==> src/rtl/lsu_pkg.sv <==
// Shared definitions for the load/store unit: funct3 codes, FSM state encoding,
// byte-lane width and request legality helpers.
package lsu_pkg;

    localparam logic [2:0] F3_B  = 3'b000;
    localparam logic [2:0] F3_H  = 3'b001;
    localparam logic [2:0] F3_W  = 3'b010;
    localparam logic [2:0] F3_BU = 3'b100;
    localparam logic [2:0] F3_HU = 3'b101;

    localparam int unsigned BYTE_W = 8;

    typedef enum logic [2:0] {
        IDLE   = 3'd0,
        ACCESS = 3'd1,
        RMW_RD = 3'd2,
        RMW_WR = 3'd3,
        RESP   = 3'd4
    } lsu_state_e;

    // Stores only support B/H/W; loads additionally allow the unsigned forms.
    function automatic logic f3_legal(input logic write, input logic [2:0] f3);
        logic ok;
        ok = 1'b0;
        case (f3)
            F3_B, F3_H, F3_W: ok = 1'b1;
            F3_BU, F3_HU:     ok = !write;
            default:          ok = 1'b0;
        endcase
        return ok;
    endfunction

    function automatic logic f3_misaligned(input logic [2:0] f3, input logic [1:0] off);
        logic mis;
        mis = 1'b0;
        case (f3)
            F3_H, F3_HU: mis = off[0];
            F3_W:        mis = (off != 2'b00);
            default:     mis = 1'b0;
        endcase
        return mis;
    endfunction

endpackage

==> src/rtl/lsu_load_extract.sv <==
// Combinational load data extraction: selects the addressed byte/halfword lane of a
// little-endian word and sign- or zero-extends it according to funct3.
module lsu_load_extract
    import lsu_pkg::*;
(
    input  logic [31:0] word_i,
    input  logic [1:0]  offset_i,
    input  logic [2:0]  funct3_i,
    output logic [31:0] data_o
);

    logic [BYTE_W-1:0]   byte_sel;
    logic [2*BYTE_W-1:0] half_sel;

    // Lane select followed by width-dependent extension.
    always_comb begin
        byte_sel = word_i[{offset_i, 3'b000} +: BYTE_W];
        half_sel = offset_i[1] ? word_i[31:16] : word_i[15:0];
        data_o   = 32'h0;
        case (funct3_i)
            F3_B:    data_o = {{24{byte_sel[7]}}, byte_sel};
            F3_BU:   data_o = {24'h0, byte_sel};
            F3_H:    data_o = {{16{half_sel[15]}}, half_sel};
            F3_HU:   data_o = {16'h0, half_sel};
            F3_W:    data_o = word_i;
            default: data_o = 32'h0;
        endcase
    end

endmodule

==> src/rtl/load_store_unit.sv <==
// Load/store unit between execute and a word-addressed data memory.
// Sub-word stores use read-modify-write unless LSU_BYTE_STROBE_EN is defined, in which
// case a mem_be lane-enable port is added and SB/SH become single write accesses.
module load_store_unit
    import lsu_pkg::*;
#(
    parameter int unsigned ADDR_WIDTH     = 32,
    parameter int unsigned MEM_ADDR_WIDTH = 8
) (
    input  logic                      clock,
    input  logic                      reset,
    input  logic                      req_valid,
    output logic                      req_ready,
    input  logic                      req_write,
    input  logic [2:0]                req_funct3,
    input  logic [ADDR_WIDTH-1:0]     req_addr,
    input  logic [31:0]               req_wdata,
    output logic                      resp_valid,
    output logic [31:0]               resp_rdata,
    output logic                      resp_error,
    output logic                      mem_en,
    output logic                      mem_we,
    output logic [MEM_ADDR_WIDTH-1:0] mem_addr,
    output logic [31:0]               mem_wdata,
`ifdef LSU_BYTE_STROBE_EN
    output logic [3:0]                mem_be,
`endif
    input  logic [31:0]               mem_rdata,
    input  logic                      mem_ready
);

    lsu_state_e                state_q, state_d;
    logic                      write_q;
    logic [2:0]                funct3_q;
    logic [MEM_ADDR_WIDTH+1:0] addr_q;
    logic [31:0]               wdata_q;
    logic [31:0]               rdata_q;
    logic                      err_q;
    logic [31:0]               load_data;
    logic                      handshake;
    logic                      req_bad;
    logic                      unused_addr;

    // Address bits above the memory index are deliberately dropped (accesses wrap).
    assign unused_addr = ^req_addr[ADDR_WIDTH-1:MEM_ADDR_WIDTH+2];

    assign handshake = req_valid && req_ready;
    assign req_bad   = !f3_legal(req_write, req_funct3)
                     || f3_misaligned(req_funct3, req_addr[1:0]);

    lsu_load_extract u_extract (
        .word_i   (mem_rdata),
        .offset_i (addr_q[1:0]),
        .funct3_i (funct3_q),
        .data_o   (load_data)
    );

    // Next-state selection for the access sequencer.
    always_comb begin
        state_d = state_q;
        case (state_q)
            IDLE: begin
                if (handshake) begin
                    if (req_bad) begin
                        state_d = RESP;
`ifndef LSU_BYTE_STROBE_EN
                    end else if (req_write && (req_funct3 == F3_B || req_funct3 == F3_H)) begin
                        state_d = RMW_RD;
`endif
                    end else begin
                        state_d = ACCESS;
                    end
                end
            end
            ACCESS:  if (mem_ready) state_d = RESP;
            RMW_RD:  if (mem_ready) state_d = RMW_WR;
            RMW_WR:  if (mem_ready) state_d = RESP;
            RESP:    state_d = IDLE;
            default: state_d = IDLE;
        endcase
    end

    // State register; reset aborts any in-flight access immediately.
    always_ff @(posedge clock or posedge reset) begin
        if (reset) begin
            state_q <= IDLE;
        end else begin
            state_q <= state_d;
        end
    end

    // Request capture at handshake and load result capture on memory completion.
    always_ff @(posedge clock or posedge reset) begin
        if (reset) begin
            write_q  <= 1'b0;
            funct3_q <= 3'b000;
            addr_q   <= '0;
            wdata_q  <= 32'h0;
            rdata_q  <= 32'h0;
            err_q    <= 1'b0;
        end else if (handshake) begin
            write_q  <= req_write;
            funct3_q <= req_funct3;
            addr_q   <= req_addr[MEM_ADDR_WIDTH+1:0];
            wdata_q  <= req_wdata;
            rdata_q  <= 32'h0;
            err_q    <= req_bad;
        end else if (state_q == ACCESS && mem_ready && !write_q) begin
            rdata_q  <= load_data;
        end
    end

`ifdef LSU_BYTE_STROBE_EN
    logic [31:0] store_word;
    logic [3:0]  store_be;

    // Replicate store data across lanes; mem_be picks the lane(s) actually written.
    always_comb begin
        store_word = wdata_q;
        store_be   = 4'b1111;
        case (funct3_q)
            F3_B: begin
                store_word = {4{wdata_q[7:0]}};
                store_be   = 4'b0001 << addr_q[1:0];
            end
            F3_H: begin
                store_word = {2{wdata_q[15:0]}};
                store_be   = 4'b0011 << addr_q[1:0];
            end
            default: begin
                store_word = wdata_q;
                store_be   = 4'b1111;
            end
        endcase
    end

    assign mem_be = (state_q == ACCESS && write_q) ? store_be : 4'b0000;

    // Memory write data, only driven while an access is active.
    always_comb begin
        mem_wdata = 32'h0;
        if (state_q == ACCESS) mem_wdata = store_word;
    end
`else
    logic [31:0] merged_q;
    logic [31:0] merge_word;

    // Insert the store byte/halfword into the word just read back.
    always_comb begin
        merge_word = mem_rdata;
        if (funct3_q == F3_B) begin
            merge_word[{addr_q[1:0], 3'b000} +: BYTE_W] = wdata_q[7:0];
        end else begin
            merge_word[{addr_q[1], 4'b0000} +: 2*BYTE_W] = wdata_q[15:0];
        end
    end

    // Hold the merged word for the write-back half of the RMW.
    always_ff @(posedge clock or posedge reset) begin
        if (reset) begin
            merged_q <= 32'h0;
        end else if (state_q == RMW_RD && mem_ready) begin
            merged_q <= merge_word;
        end
    end

    // Memory write data, only driven while an access is active.
    always_comb begin
        mem_wdata = 32'h0;
        case (state_q)
            ACCESS:  mem_wdata = wdata_q;
            RMW_WR:  mem_wdata = merged_q;
            default: mem_wdata = 32'h0;
        endcase
    end
`endif

    assign req_ready  = (state_q == IDLE);
    assign mem_en     = (state_q == ACCESS) || (state_q == RMW_RD) || (state_q == RMW_WR);
    assign mem_we     = (state_q == ACCESS && write_q) || (state_q == RMW_WR);
    assign mem_addr   = addr_q[MEM_ADDR_WIDTH+1:2];
    assign resp_valid = (state_q == RESP);
    assign resp_error = (state_q == RESP) && err_q;
    assign resp_rdata = (state_q == RESP) ? rdata_q : 32'h0;

endmodule

==> config.mk <==
export PLATFORM = asap7
export DESIGN_NAME = load_store_unit
export DESIGN_NICKNAME = d
export VERILOG_FILES = /design/src/rtl/lsu_pkg.sv /design/src/rtl/lsu_load_extract.sv /design/src/rtl/load_store_unit.sv
export SDC_FILE = /design/constraint.sdc
export NUM_CORES = 1
export LEC_CHECK = 0
export BUFFER_PORTS_ARGS = -buffer_cell BUFx2_ASAP7_75t_R
export CAP_MARGIN = 25
export CORE_MARGIN = 1.5
export CORE_UTILIZATION = 40
export CORNER = TC
export CTS_BUF_LIST = BUFx4_ASAP7_75t_R BUFx8_ASAP7_75t_R
export CTS_CLUSTER_SIZE = 24
export DETAILED_ROUTE_END_ITERATION = 7
export HOLD_SLACK_MARGIN = 15.0
export PLACE_DENSITY = 0.77
export SETUP_SLACK_MARGIN = 2.0
export SLEW_MARGIN = 20
export SYNTH_ARGS = -nofsm -noshare
export SYNTH_HDL_FRONTEND = slang
export SYNTH_SLANG_ARGS = --single-unit
==> constraint.sdc <==
# times in ps, capacitances in fF
create_clock -name clock -period 320 [get_ports clock]
set_clock_uncertainty 15 [all_clocks]
set_input_delay 0 -clock clock [delete_from_list [all_inputs] [get_ports clock]]
set_output_delay 0 -clock clock [all_outputs]
set_load 1 [all_outputs]
==> impl_results.md, run 1 <==
- Drt drc: 0
- Core area: 240 µm²
- Die height: 18.6 µm
- CTS Sinks: 114
- Setup TNS: 0 ps
- Mapped Area: 97.6 µm²
- Worst-path fanout max: 25
- Die W: 18.6 µm
- Number of max-cap violations: 0
- Cells after synthesis: 686
- LEAKAGE: 125 nW
- I/O pin cnt: 181
- Pre-antenna DRT Iters: 4
- Top_reg_cell synth: DFFASRHQNx1
- Final hold violations: 0
- Endpoints failing setup: 0
- Synth warn: 1
- Fmax: 3140 MHz
- Clk pin slew, worst setup/hold paths: 17 ps
- Synthesis-to-layout area growth: 57.9%
- Worst skew pair latency: 80 ps
- Antenna fix cells: 0
- Fin crit period: 318 ps
- Worst Path Arrival: 374 ps
- Number of synthesized register bits: 114
- Pin count of the biggest net entering global routing: 56
- Synthesized area per cell: 0.142 µm²
- Fillers: 1072
- Share of layout cells above drive strength 1: 0.626
- FP Rows: 57
- Nets@finish: 1493
- Setup ws final: 1.99 ps
- CP peak stage delay: 66 ps
- Register area share after synthesis: 0.443
- Die area: 347 µm²
- CP cell instances: BUFx10 > AND3x2 > AND2x4 > NOR2x2 > AO222x2
- Worst Hold Class: in2async
- DRT Wirelength: 3380 µm
- Post-detail-place hpwl: 1990 µm
- Vias in the first global route: 8154
- Worst-Margin Slew: 130 ps
- Post-synth cell types: 35
- Total track usage: 0.0995
- Post-route ant nets: 0
- Pwr Density: 17400 mW/mm²
- Initial Utilization: 0.406
- Root Driver: BUFx4
- Global-route wire length before repair: 4370 µm
- Routability-driven placement congestion ratio: 0.564
- CTS tree: done
- CP Capture Type: flip-flop
- Slowest cell on crit path: DFFASRHQNx1
- Period utilisation layout: 0.994
- IO Port Bufs: 158
- Async set or reset register ratio after synthesis: 1.00
- Setup WS pre-CTS: -3.81 ps
- Via count: 10.2k
- Drt wl/cell: 2.23 µm
- Vias/cell: 6.70
- Most frequent cells in the layout: BUFx2 (577), DFFASRHQNx1 (114), TIEHIx1 (114)
- Startpoint types: flip-flop
- Initial detailed-routing violation count: 306
- Utilization after layout: 0.641
- CP required: 376 ps
- Clock tree buffer depth: 2
- Slew headroom: 0.594
- Slew Viols, Final: 0
- Hold slack: 17.3 ps
- Worst vdd ir: 6.42 mV
- CTS HTree Levels: 4
- Crit Path Category: reg2reg
- Top delay family on crit path: simple AND/OR/NAND/NOR gates
- CP Buf/Inv Count: 1
- Total CTS buffers: 17
- Aggregate global routing overflow: 0
- Commonest non-fill, non-tap cell in the layout: BUFx2
- Status: finished clean
-- metrics by stage --
stage | power, W | cell area [µm²] | instances
global placement | 0.00200 | 115 | 1040
global route | 0.00276 | 154 | 1516
floorplan | 0.00178 | 103 | 799
CTS | 0.00254 | 137 | 1294
detailed placement | 0.00201 | 115 | 1040
finish | 0.00268 | 154 | 1516
-- synth_stat cells, types with 8 or more instances --
cell         instances  area share
AOI21x1             23       0.027
AO221x2             10       0.016
BUFx3               13       0.012
NAND2x1             72       0.065
NOR2x1              37       0.033
AOI22x1              8       0.012
INVx1               84       0.038
OAI22x1              8       0.012
AO22x1              19       0.026
OA211x2             52       0.062
AO21x1              20       0.018
AO221x1             15       0.022
OAI21x1             11       0.013
DFFASRHQNx1        114        0.44
OA21x2              72       0.075
AND2x2              15       0.013
OR2x2               34       0.030
BUFx2               41       0.031
-- state kept, by name, summed over array words and instances, names as in the netlist --
name      cells
state_q       3
write_q       1
merged_q     32
addr_q       10
rdata_q      32
wdata_q      32
err_q         1
funct3_q      3
-- kinds of logic (layout without fill, tap and decap cells) --
kind of cell           Yosys count  count (layout)  share of synthesized area
and+or+nand+nor                179             179                      0.168
buffers and inverters          144             747                     0.0874
other                            1             114                   0.000448
DFF                            114             114                      0.443
AOI/OAI and AO/OA              248             248                      0.301
-- power by group --
group          internal (W)  total (W)  leakage, nW  switching (W)
Combinational      0.000748    0.00144         99.1       0.000688
Sequential         0.000678   0.000852         20.0       0.000174
Clock              0.000207   0.000393         5.47       0.000187
Total               0.00163    0.00268          125        0.00105
-- cell type report --
type	instances	area, µm²	area share
tap	114	3.32	0.0216
clock buffer	19	3.18	0.0206
inverter	85	3.85	0.0250
clock inverter	13	1.05	0.00681
tie	114	4.99	0.0324
multi-input combinational	427	46.8	0.304
sequential	114	43.2	0.280
timing repair buffer	630	47.6	0.309
-- metal layers --
layer,routed length (µm),up-vias,track usage
M7,0,-,0
M6,0,0,0
M5,167,0,0.0286
M4,464,184,0.0348
M3,1720,1036,0.199
M2,1020,5290,0.225
M1,-,3651,-
-- path summary, 6_finish.rpt --
check | start | endpoint | slack [ps] | cells after the start
worst min register to register | merged_q[14]$_DFFE_PP0P_ | merged_q[14]$_DFFE_PP0P_ | 43 | 1
min in group clock | mem_ready | rdata_q[15]$_DFFE_PP0P_ | 19 | 6
worst max-delay path | state_q[1]$_DFFE_PP0P_ | rdata_q[3]$_DFFE_PP0P_ | 2 | 5
max in group asynchronous | reset | addr_q[2]$_DFFE_PP0P_ | 213 | 8
worst max register to register | state_q[1]$_DFFE_PP0P_ | rdata_q[3]$_DFFE_PP0P_ | 2 | 5
worst min-delay path | reset | wdata_q[14]$_DFFE_PP0P_ | 17 | 8
-- tightest hold or removal path: stages --
cell	delay [ps]
BUFx2	15
BUFx2	17
BUFx2	17
BUFx2	17
BUFx2	17
BUFx2	19
INVx3	10
BUFx6f	33
-- what timing repair did --
item	4_1_cts	5_1_grt
setup buffers	3	9
hold endpoints to repair	228	112
gates cloned	2	1
gates resized for setup	18	26
endpoints found under the setup margin	68	61
pin swaps	0	20
hold buffers	217	213
No activity file was read; power rests on OpenSTA's default activity.
==> inputs of run 2 (changes only) <==
CORE_ASPECT_RATIO = 0.75   (was not set)
==> impl_results.md, run 2 (same netlist as run 1, synthesis figures left out) <==
- CTS tree: done
- Nets@finish: 1491 (-0.13%)
- Vias/cell: 6.83 (+1.9%)
- Setup crit end: mem_wdata[22]
- Slew Viols, Final: 0 (unchanged)
- Startpoint types: flip-flop
- Pin count of the biggest net entering global routing: 49 (-13%)
- Post-route ant nets: 0 (unchanged)
- Aggregate global routing overflow: 0 (unchanged)
- Root Driver: BUFx4
- Worst Hold Class: in2reg
- CP required: 305 ps (-71 ps)
- Initial detailed-routing violation count: 276 (-9.8%)
- Die height: 16.5 µm (-11%)
- Routability-driven placement congestion ratio: 0.587 (+4.0%)
- Worst-Margin Slew: 220 ps (+90.6 ps)
- RSZ-0062 raised after global routing: yes
- R2R Setup Slk: 4 ps (+2 ps)
- Setup WS pre-CTS: 15.9 ps (+19.7 ps)
- Worst Path Arrival: 304 ps (-69 ps)
- Period utilisation layout: 0.998 (+0.00449)
- Via count: 10.2k (+0.71%)
- FF-to-FF End: rdata_q[15]$_DFFE_PP0P_
- Fmax: 3130 MHz (-0.45%)
- Number of max-cap violations: 0 (unchanged)
- CTS HTree Levels: 4 (unchanged)
- Critical R2R Launch: state_q[1]$_DFFE_PP0P_
- Clock tree buffer depth: 2 (unchanged)
- Pwr Density: 17500 mW/mm² (+0.34%)
- Total track usage: 0.0979 (-0.00157)
- Synthesis-to-layout area growth: 57.6%
- Pre-antenna DRT Iters: 5 (+1)
- Crit Path Category: reg2out
- Share of layout cells above drive strength 1: 0.623 (-0.00268)
- Antenna fix cells: 0 (unchanged)
- CTS Sinks: 114 (unchanged)
- Slew headroom: 0.311 (-0.283)
- Global-route wire length before repair: 4240 µm (-2.9%)
- Vias in the first global route: 7766 (-4.8%)
- CP startpoint: state_q[1]$_DFFE_PP0P_
- Post-detail-place hpwl: 2050 µm (+3.2%)
- Worst-path fanout max: 22 (-12%)
- Drt wl/cell: 2.24 µm (+0.42%)
- Endpoints failing setup: 0 (unchanged)
- FP Rows: 49 (-14%)
- Status: finished clean
- Largest regs: merged_q: 32 flops, rdata_q: 32 flops, wdata_q: 32 flops
- Drt drc: 0 (unchanged)
- Worst skew pair latency: 79 ps (about the same)
- Die area: 348 µm² (+0.28%)
- Setup ws final: 0.557 ps (-1.44 ps)
- Initial Utilization: 0.410 (+0.00388)
- I/O pin cnt: 181 (unchanged)
- CP Capture Type: output port
- Utilization after layout: 0.646 (+0.00472)
- DRT Wirelength: 3350 µm (-0.77%)
- Final hold violations: 0 (unchanged)
- Fin crit period: 319 ps (+1.44 ps)
- Reg2Reg Depth: 6 (+1)
- Die W: 21.0 µm (+13%)
- Total CTS buffers: 17 (unchanged)
- Commonest non-fill, non-tap cell in the layout: BUFx2
- IO Port Bufs: 158 (unchanged)
- Core area: 238 µm² (-0.95%)
- Most frequent cells in the layout: BUFx2 (579), DFFASRHQNx1 (114), TIEHIx1 (114)
- LEAKAGE: 124 nW (-0.48%)
- Clk pin slew, worst setup/hold paths: 15 ps (-2 ps)
- Worst vdd ir: 5.35 mV (-17%)
-- run 2: final cells by class --
| cell class | instances | area [µm²] |
|---|---|---|
| fillers | 1097 | 84.2 |
| inverters | 85 | 3.82 |
| clock inverters | 10 | 0.700 |
| clock buffers | 22 | 3.63 |
| tie cells | 114 | 4.99 |
| well taps | 98 | 2.86 |
| flip-flops and latches | 114 | 43.2 |
| multi-input cells | 428 | 46.8 |
| repair buffers | 627 | 47.7 |
-- run 2: timing repair --
action                                  4_1_cts  5_1_grt
resized for setup                             6       44
pin swaps                                     0       17
endpoints found under the hold margin       208      111
cloned                                        0        2
setup buffers                                 2        3
hold buffers                                215      218
endpoints found under the setup margin       53       55
-- run 2: worst min path at each step --
stage                             start                       end  slack (ps)  cells after the start
after floorplan           mem_rdata[12]   rdata_q[12]$_DFFE_PP0P_          -9                      2
final                         mem_ready  merged_q[11]$_DFFE_PP0P_          16                      7
after global placement     req_wdata[6]    wdata_q[6]$_DFFE_PP0P_          12                      2
after detailed placement   req_wdata[0]    wdata_q[0]$_DFFE_PP0P_          12                      2
after global routing          mem_ready  merged_q[11]$_DFFE_PP0P_          14                      7
after CTS                     req_valid    rdata_q[8]$_DFFE_PP0P_         -53                      3
-- run 2: report_power, final --
part	switching, W	leakage (nW)	internal (W)
logic	0.000686	98.4	0.000748
clock network	0.000178	5.61	0.000226
registers	0.000170	20.0	0.000678
-- run 2: metal layers --
| layer | GRT usage | wire length (µm) |
|---|---|---|
| M4 | 0.0444 | 511 |
| M6 | 0 | 0 |
| M7 | 0 | 0 |
| M5 | 0.0256 | 125 |
| M3 | 0.184 | 1630 |
| M2 | 0.228 | 1090 |
-- run 2: worst max-delay path, cell delays in order (launching register included) --
cell	delay, ps
DFFASRHQNx1	64
BUFx6f	28
INVx6	11
BUFx16f	21
NAND2x1	14
OA211x2	41
BUFx2	22
-- run 2: stage by stage --
stage               hold slack, ps  cells  setup TNS, ps  total power (W)  instance area [µm²]
detailed placement            12.4   1026              0          0.00202                  115
global route                  14.5   1498          -9.56          0.00276                  154
finish                        15.7   1498              0          0.00268                  154
floorplan                    -8.89    799              0          0.00178                  103
global placement              12.1   1026              0          0.00201                  115
CTS                          -52.6   1275              0          0.00252                  136
==> inputs of run 3 (changes only) <==
PLACE_DENSITY = 0.76   (was 0.77)
SYNTH_HIERARCHICAL = 1   (was not set)
SYNTH_MINIMUM_KEEP_SIZE = 0   (was not set)
==> impl_results.md, run 3 <==
- Status: finished, violations left
- Failing checks: setup timing
- Worst skew pair latency: 79 ps (about the same)
- Die W: 21.8 µm (+3.6%)
- CTS Sinks: 114 (unchanged)
- Reg2Reg Depth: 7 (+1)
- CTS HTree Levels: 4 (unchanged)
- Top_reg_cell synth: DFFASRHQNx1
- Number of synthesized register bits: 114 (unchanged)
- Period utilisation layout: 1.02 (+0.0206)
- Number of max-cap violations: 0 (unchanged)
- Endpoints failing setup: 30 (+30)
- LEAKAGE: 132 nW (+6.4%)
- Final hold violations: 0 (unchanged)
- M3 usage: 0.179 (-0.00486)
- Pre-antenna DRT Iters: 4 (-1)
- CP peak stage delay: 72 ps (+7 ps)
- Nets@finish: 1530 (+2.6%)
- Pwr Density: 16300 mW/mm² (-6.4%)
- Async set or reset register ratio after synthesis: 1.00 (unchanged)
- Synthesis-to-layout area growth: 51.7%
- Slew headroom: 0.570 (+0.259)
- Count leader, synth: DFFASRHQNx1
- Routability-driven placement congestion ratio: 0.583 (-0.58%)
- Root Driver: BUFx4
- DRT Wirelength: 3510 µm (+4.8%)
- CTS tree: done
- Worst vdd ir: 7.08 mV (+32%)
- Global-route wire length before repair: 4690 µm (+11%)
- FF-to-FF End: merged_q[4]$_DFFE_PP0P_
- CP required: 305 ps (about the same)
- Crit Path Category: reg2out
- M4 usage: 0.0503 (+0.00594)
- Min-delay src: req_write
- Top cell type's share of synthesized area: 0.408 (-0.0347)
- Initial detailed-routing violation count: 236 (-14%)
- Register area share after synthesis: 0.408 (-0.0347)
- Aggregate global routing overflow: 0 (unchanged)
- Most frequent cells in the layout: BUFx2 (544), DFFASRHQNx1 (114), TIEHIx1 (114)
- Total CTS buffers: 17 (unchanged)
- Via count: 10.6k (+3.1%)
- Cells after synthesis: 744 (+8.5%)
- Fin area: 161 µm² (+4.5%)
- Post-route ant nets: 0 (unchanged)
- Synth warn: 33 (+32)
- Slowest cell on crit path: DFFASRHQNx1
- Fmax: 3070 MHz (-2.0%)
- Core area: 258 µm² (+8.5%)
- Worst Path Arrival: 311 ps (+7 ps)
- CP most frequent cell: BUFx3
- Vias in the first global route: 8456 (+8.9%)
- Initial Utilization: 0.410 (about the same)
- FP Rows: 51 (+4.1%)
- CP Capture Type: output port
- DP Area: 122 µm² (+5.7%)
- Clk pin slew, worst setup/hold paths: 17 ps (about the same)
- Critical R2R Launch: state_q[1]$_DFFE_PP0P_
- Antenna fix cells: 0 (unchanged)
- Synth cell count leaders: DFFASRHQNx1 (114), INVx1 (89), OA21x2 (56)
- Startpoint types: flip-flop
- Top cells by area, synth: DFFASRHQNx1 (41%), OA211x2 (5.5%), OA21x2 (5.4%), AO22x2 (5.4%), OAI22x1 (4.4%)
- Synthesized area per cell: 0.142 µm² (about the same)
- I/O pin cnt: 181 (unchanged)
- Setup ws final: -6.04 ps (-6.60 ps)
- Drt drc: 0 (unchanged)
- Busiest grt layer: M2
- Worst-Margin Slew: 138 ps (-82.9 ps)
- Worst-path fanout max: 8 (-64%)
- Vias/cell: 6.85 (+0.32%)
- CP Buf/Inv Count: 3 (-1)
- Post-detail-place hpwl: 2110 µm (+3.1%)
- Drt wl/cell: 2.28 µm (+2.0%)
- Dominant cell type by area after synthesis: DFFASRHQNx1
- Hold endpoint: state_q[1]$_DFFE_PP0P_
- R2R Setup Slk: 4 ps (about the same)
- Die height: 17.1 µm (+3.4%)
- Pin count of the biggest net entering global routing: 49 (unchanged)
- Share of layout cells above drive strength 1: 0.612 (-0.0109)
- Utilization after layout: 0.623 (-0.0236)
- CP cell instances: BUFx3 > OR3x2 > BUFx6f > OAI22x1 > BUFx3
- Total track usage: 0.100 (+0.00232)
- Placed instance count: 1067 (+4.0%)
- Clock tree buffer depth: 2 (unchanged)
- GR Util M2: 0.235 (+0.00764)
- Worst Hold Class: in2reg
- WHS Path Cells: 7 (unchanged)
- Mapped Area: 106 µm² (+8.5%)
- IO Port Bufs: 158 (unchanged)
- Fin cells: 1540 (+2.8%)
- Commonest non-fill, non-tap cell in the layout: BUFx2
- Setup WS pre-CTS: 17.8 ps (+1.92 ps)
- RSZ-0062 raised after global routing: yes
- Top delay family on crit path: buffers and inverters
- Largest regs: merged_q: 32 flops, rdata_q: 32 flops, wdata_q: 32 flops
- Fin crit period: 326 ps (+6.60 ps)
- Slew Viols, Final: 0 (unchanged)
- Post-synth cell types: 37 (+5.7%)
- Die area: 372 µm² (+7.1%)
## run 3: cell types whose count changed after synthesis, sizes merged, moves of 13 or more
cell | before | now
AO21 | 20 | 49
OAI22 | 8 | 32
AOI21 | 23 | 2
NAND2 | 72 | 46
OR3 | 4 | 20
BUF | 59 | 73
AO221 | 25 | 1
OA21 | 72 | 56
OR2 | 34 | 21
AO22 | 19 | 57
## run 3: power by group
part	switching [W]	internal, W
combinational	0.000702	0.000758
sequential	0.000167	0.000614
clock	0.000192	0.000192
total	0.00106	0.00156
## run 3: stage by stage
stage	power [W]	hold WS [ps]	TNS (ps)
2_1_floorplan	0.00182	-4.33	-33.8
3_3_place_gp	0.00195	9.95	0
3_5_place_dp	0.00196	11.0	0
4_1_cts	0.00248	-41.2	-25.1
5_1_grt	0.00270	15.2	-332
6_report	0.00262	18.5	-102
## run 3: worst register-to-register path, stage by stage, from the launching register on
cell         delay (ps)
DFFASRHQNx1          72
BUFx3                32
BUFx6f               19
OR4x2                60
BUFx3                31
BUFx6f               29
OA21x2               32
BUFx2                19
## run 3: logic make-up (layout without fill, tap and decap cells)
kind of cell / after synthesis / after routing / share of synthesized area
AND/OR/NAND/NOR: 169 / 170 / 0.146
buffers and inverters: 164 / 743 / 0.0975
other: 1 / 114 / 0.000413
AO/OA/AOI/OAI: 296 / 297 / 0.348
flip-flops: 114 / 114 / 0.408
## run 3: layout make-up
type | instances | area [µm²]
Fill cell | 1254 | 97.4
Multi-Input combinational cell | 467 | 52.8
Timing Repair Buffer | 621 | 48.6
Sequential cell | 114 | 43.2
Tie cell | 114 | 4.99
Inverter | 91 | 4.08
Tap cell | 102 | 2.97
Clock buffer | 17 | 2.90
Clock inverter | 14 | 1.11
## run 3: repair_timing
| item | CTS | global route |
|---|---|---|
| gates resized for setup | 17 | 55 |
| setup buffers | 10 | 3 |
| gates cloned | 3 | 8 |
| setup endpoints to repair | 59 | 117 |
| pin swaps | 4 | 35 |
| hold buffers | 223 | 195 |
| hold endpoints to repair | 228 | 76 |
## run 3: per-layer routing
metal  up-vias  share of wire  wire [µm]
M7           -              0          0
M6           2        0.00057          2
M5           4          0.040        141
M4         124           0.17        611
M3         994           0.45       1590
M2        5559           0.33       1170
M1        3871              -          -
## run 3: how the worst max path moves through the flow
stage                                   end              startpoint  cells after the start  slack, ps
CTS                           mem_wdata[17]  state_q[0]$_DFFE_PP0P_                      5         -3
detailed placement  rdata_q[23]$_DFFE_PP0P_  state_q[2]$_DFFE_PP0P_                      4         18
global route                   mem_wdata[4]  state_q[1]$_DFFE_PP0P_                      5        -13
finish                        mem_wdata[17]  state_q[1]$_DFFE_PP0P_                      5         -6
floorplan           rdata_q[17]$_DFFE_PP0P_   addr_q[1]$_DFFE_PP0P_                     10         -2
global placement     rdata_q[2]$_DFFE_PP0P_  state_q[2]$_DFFE_PP0P_                      4         20
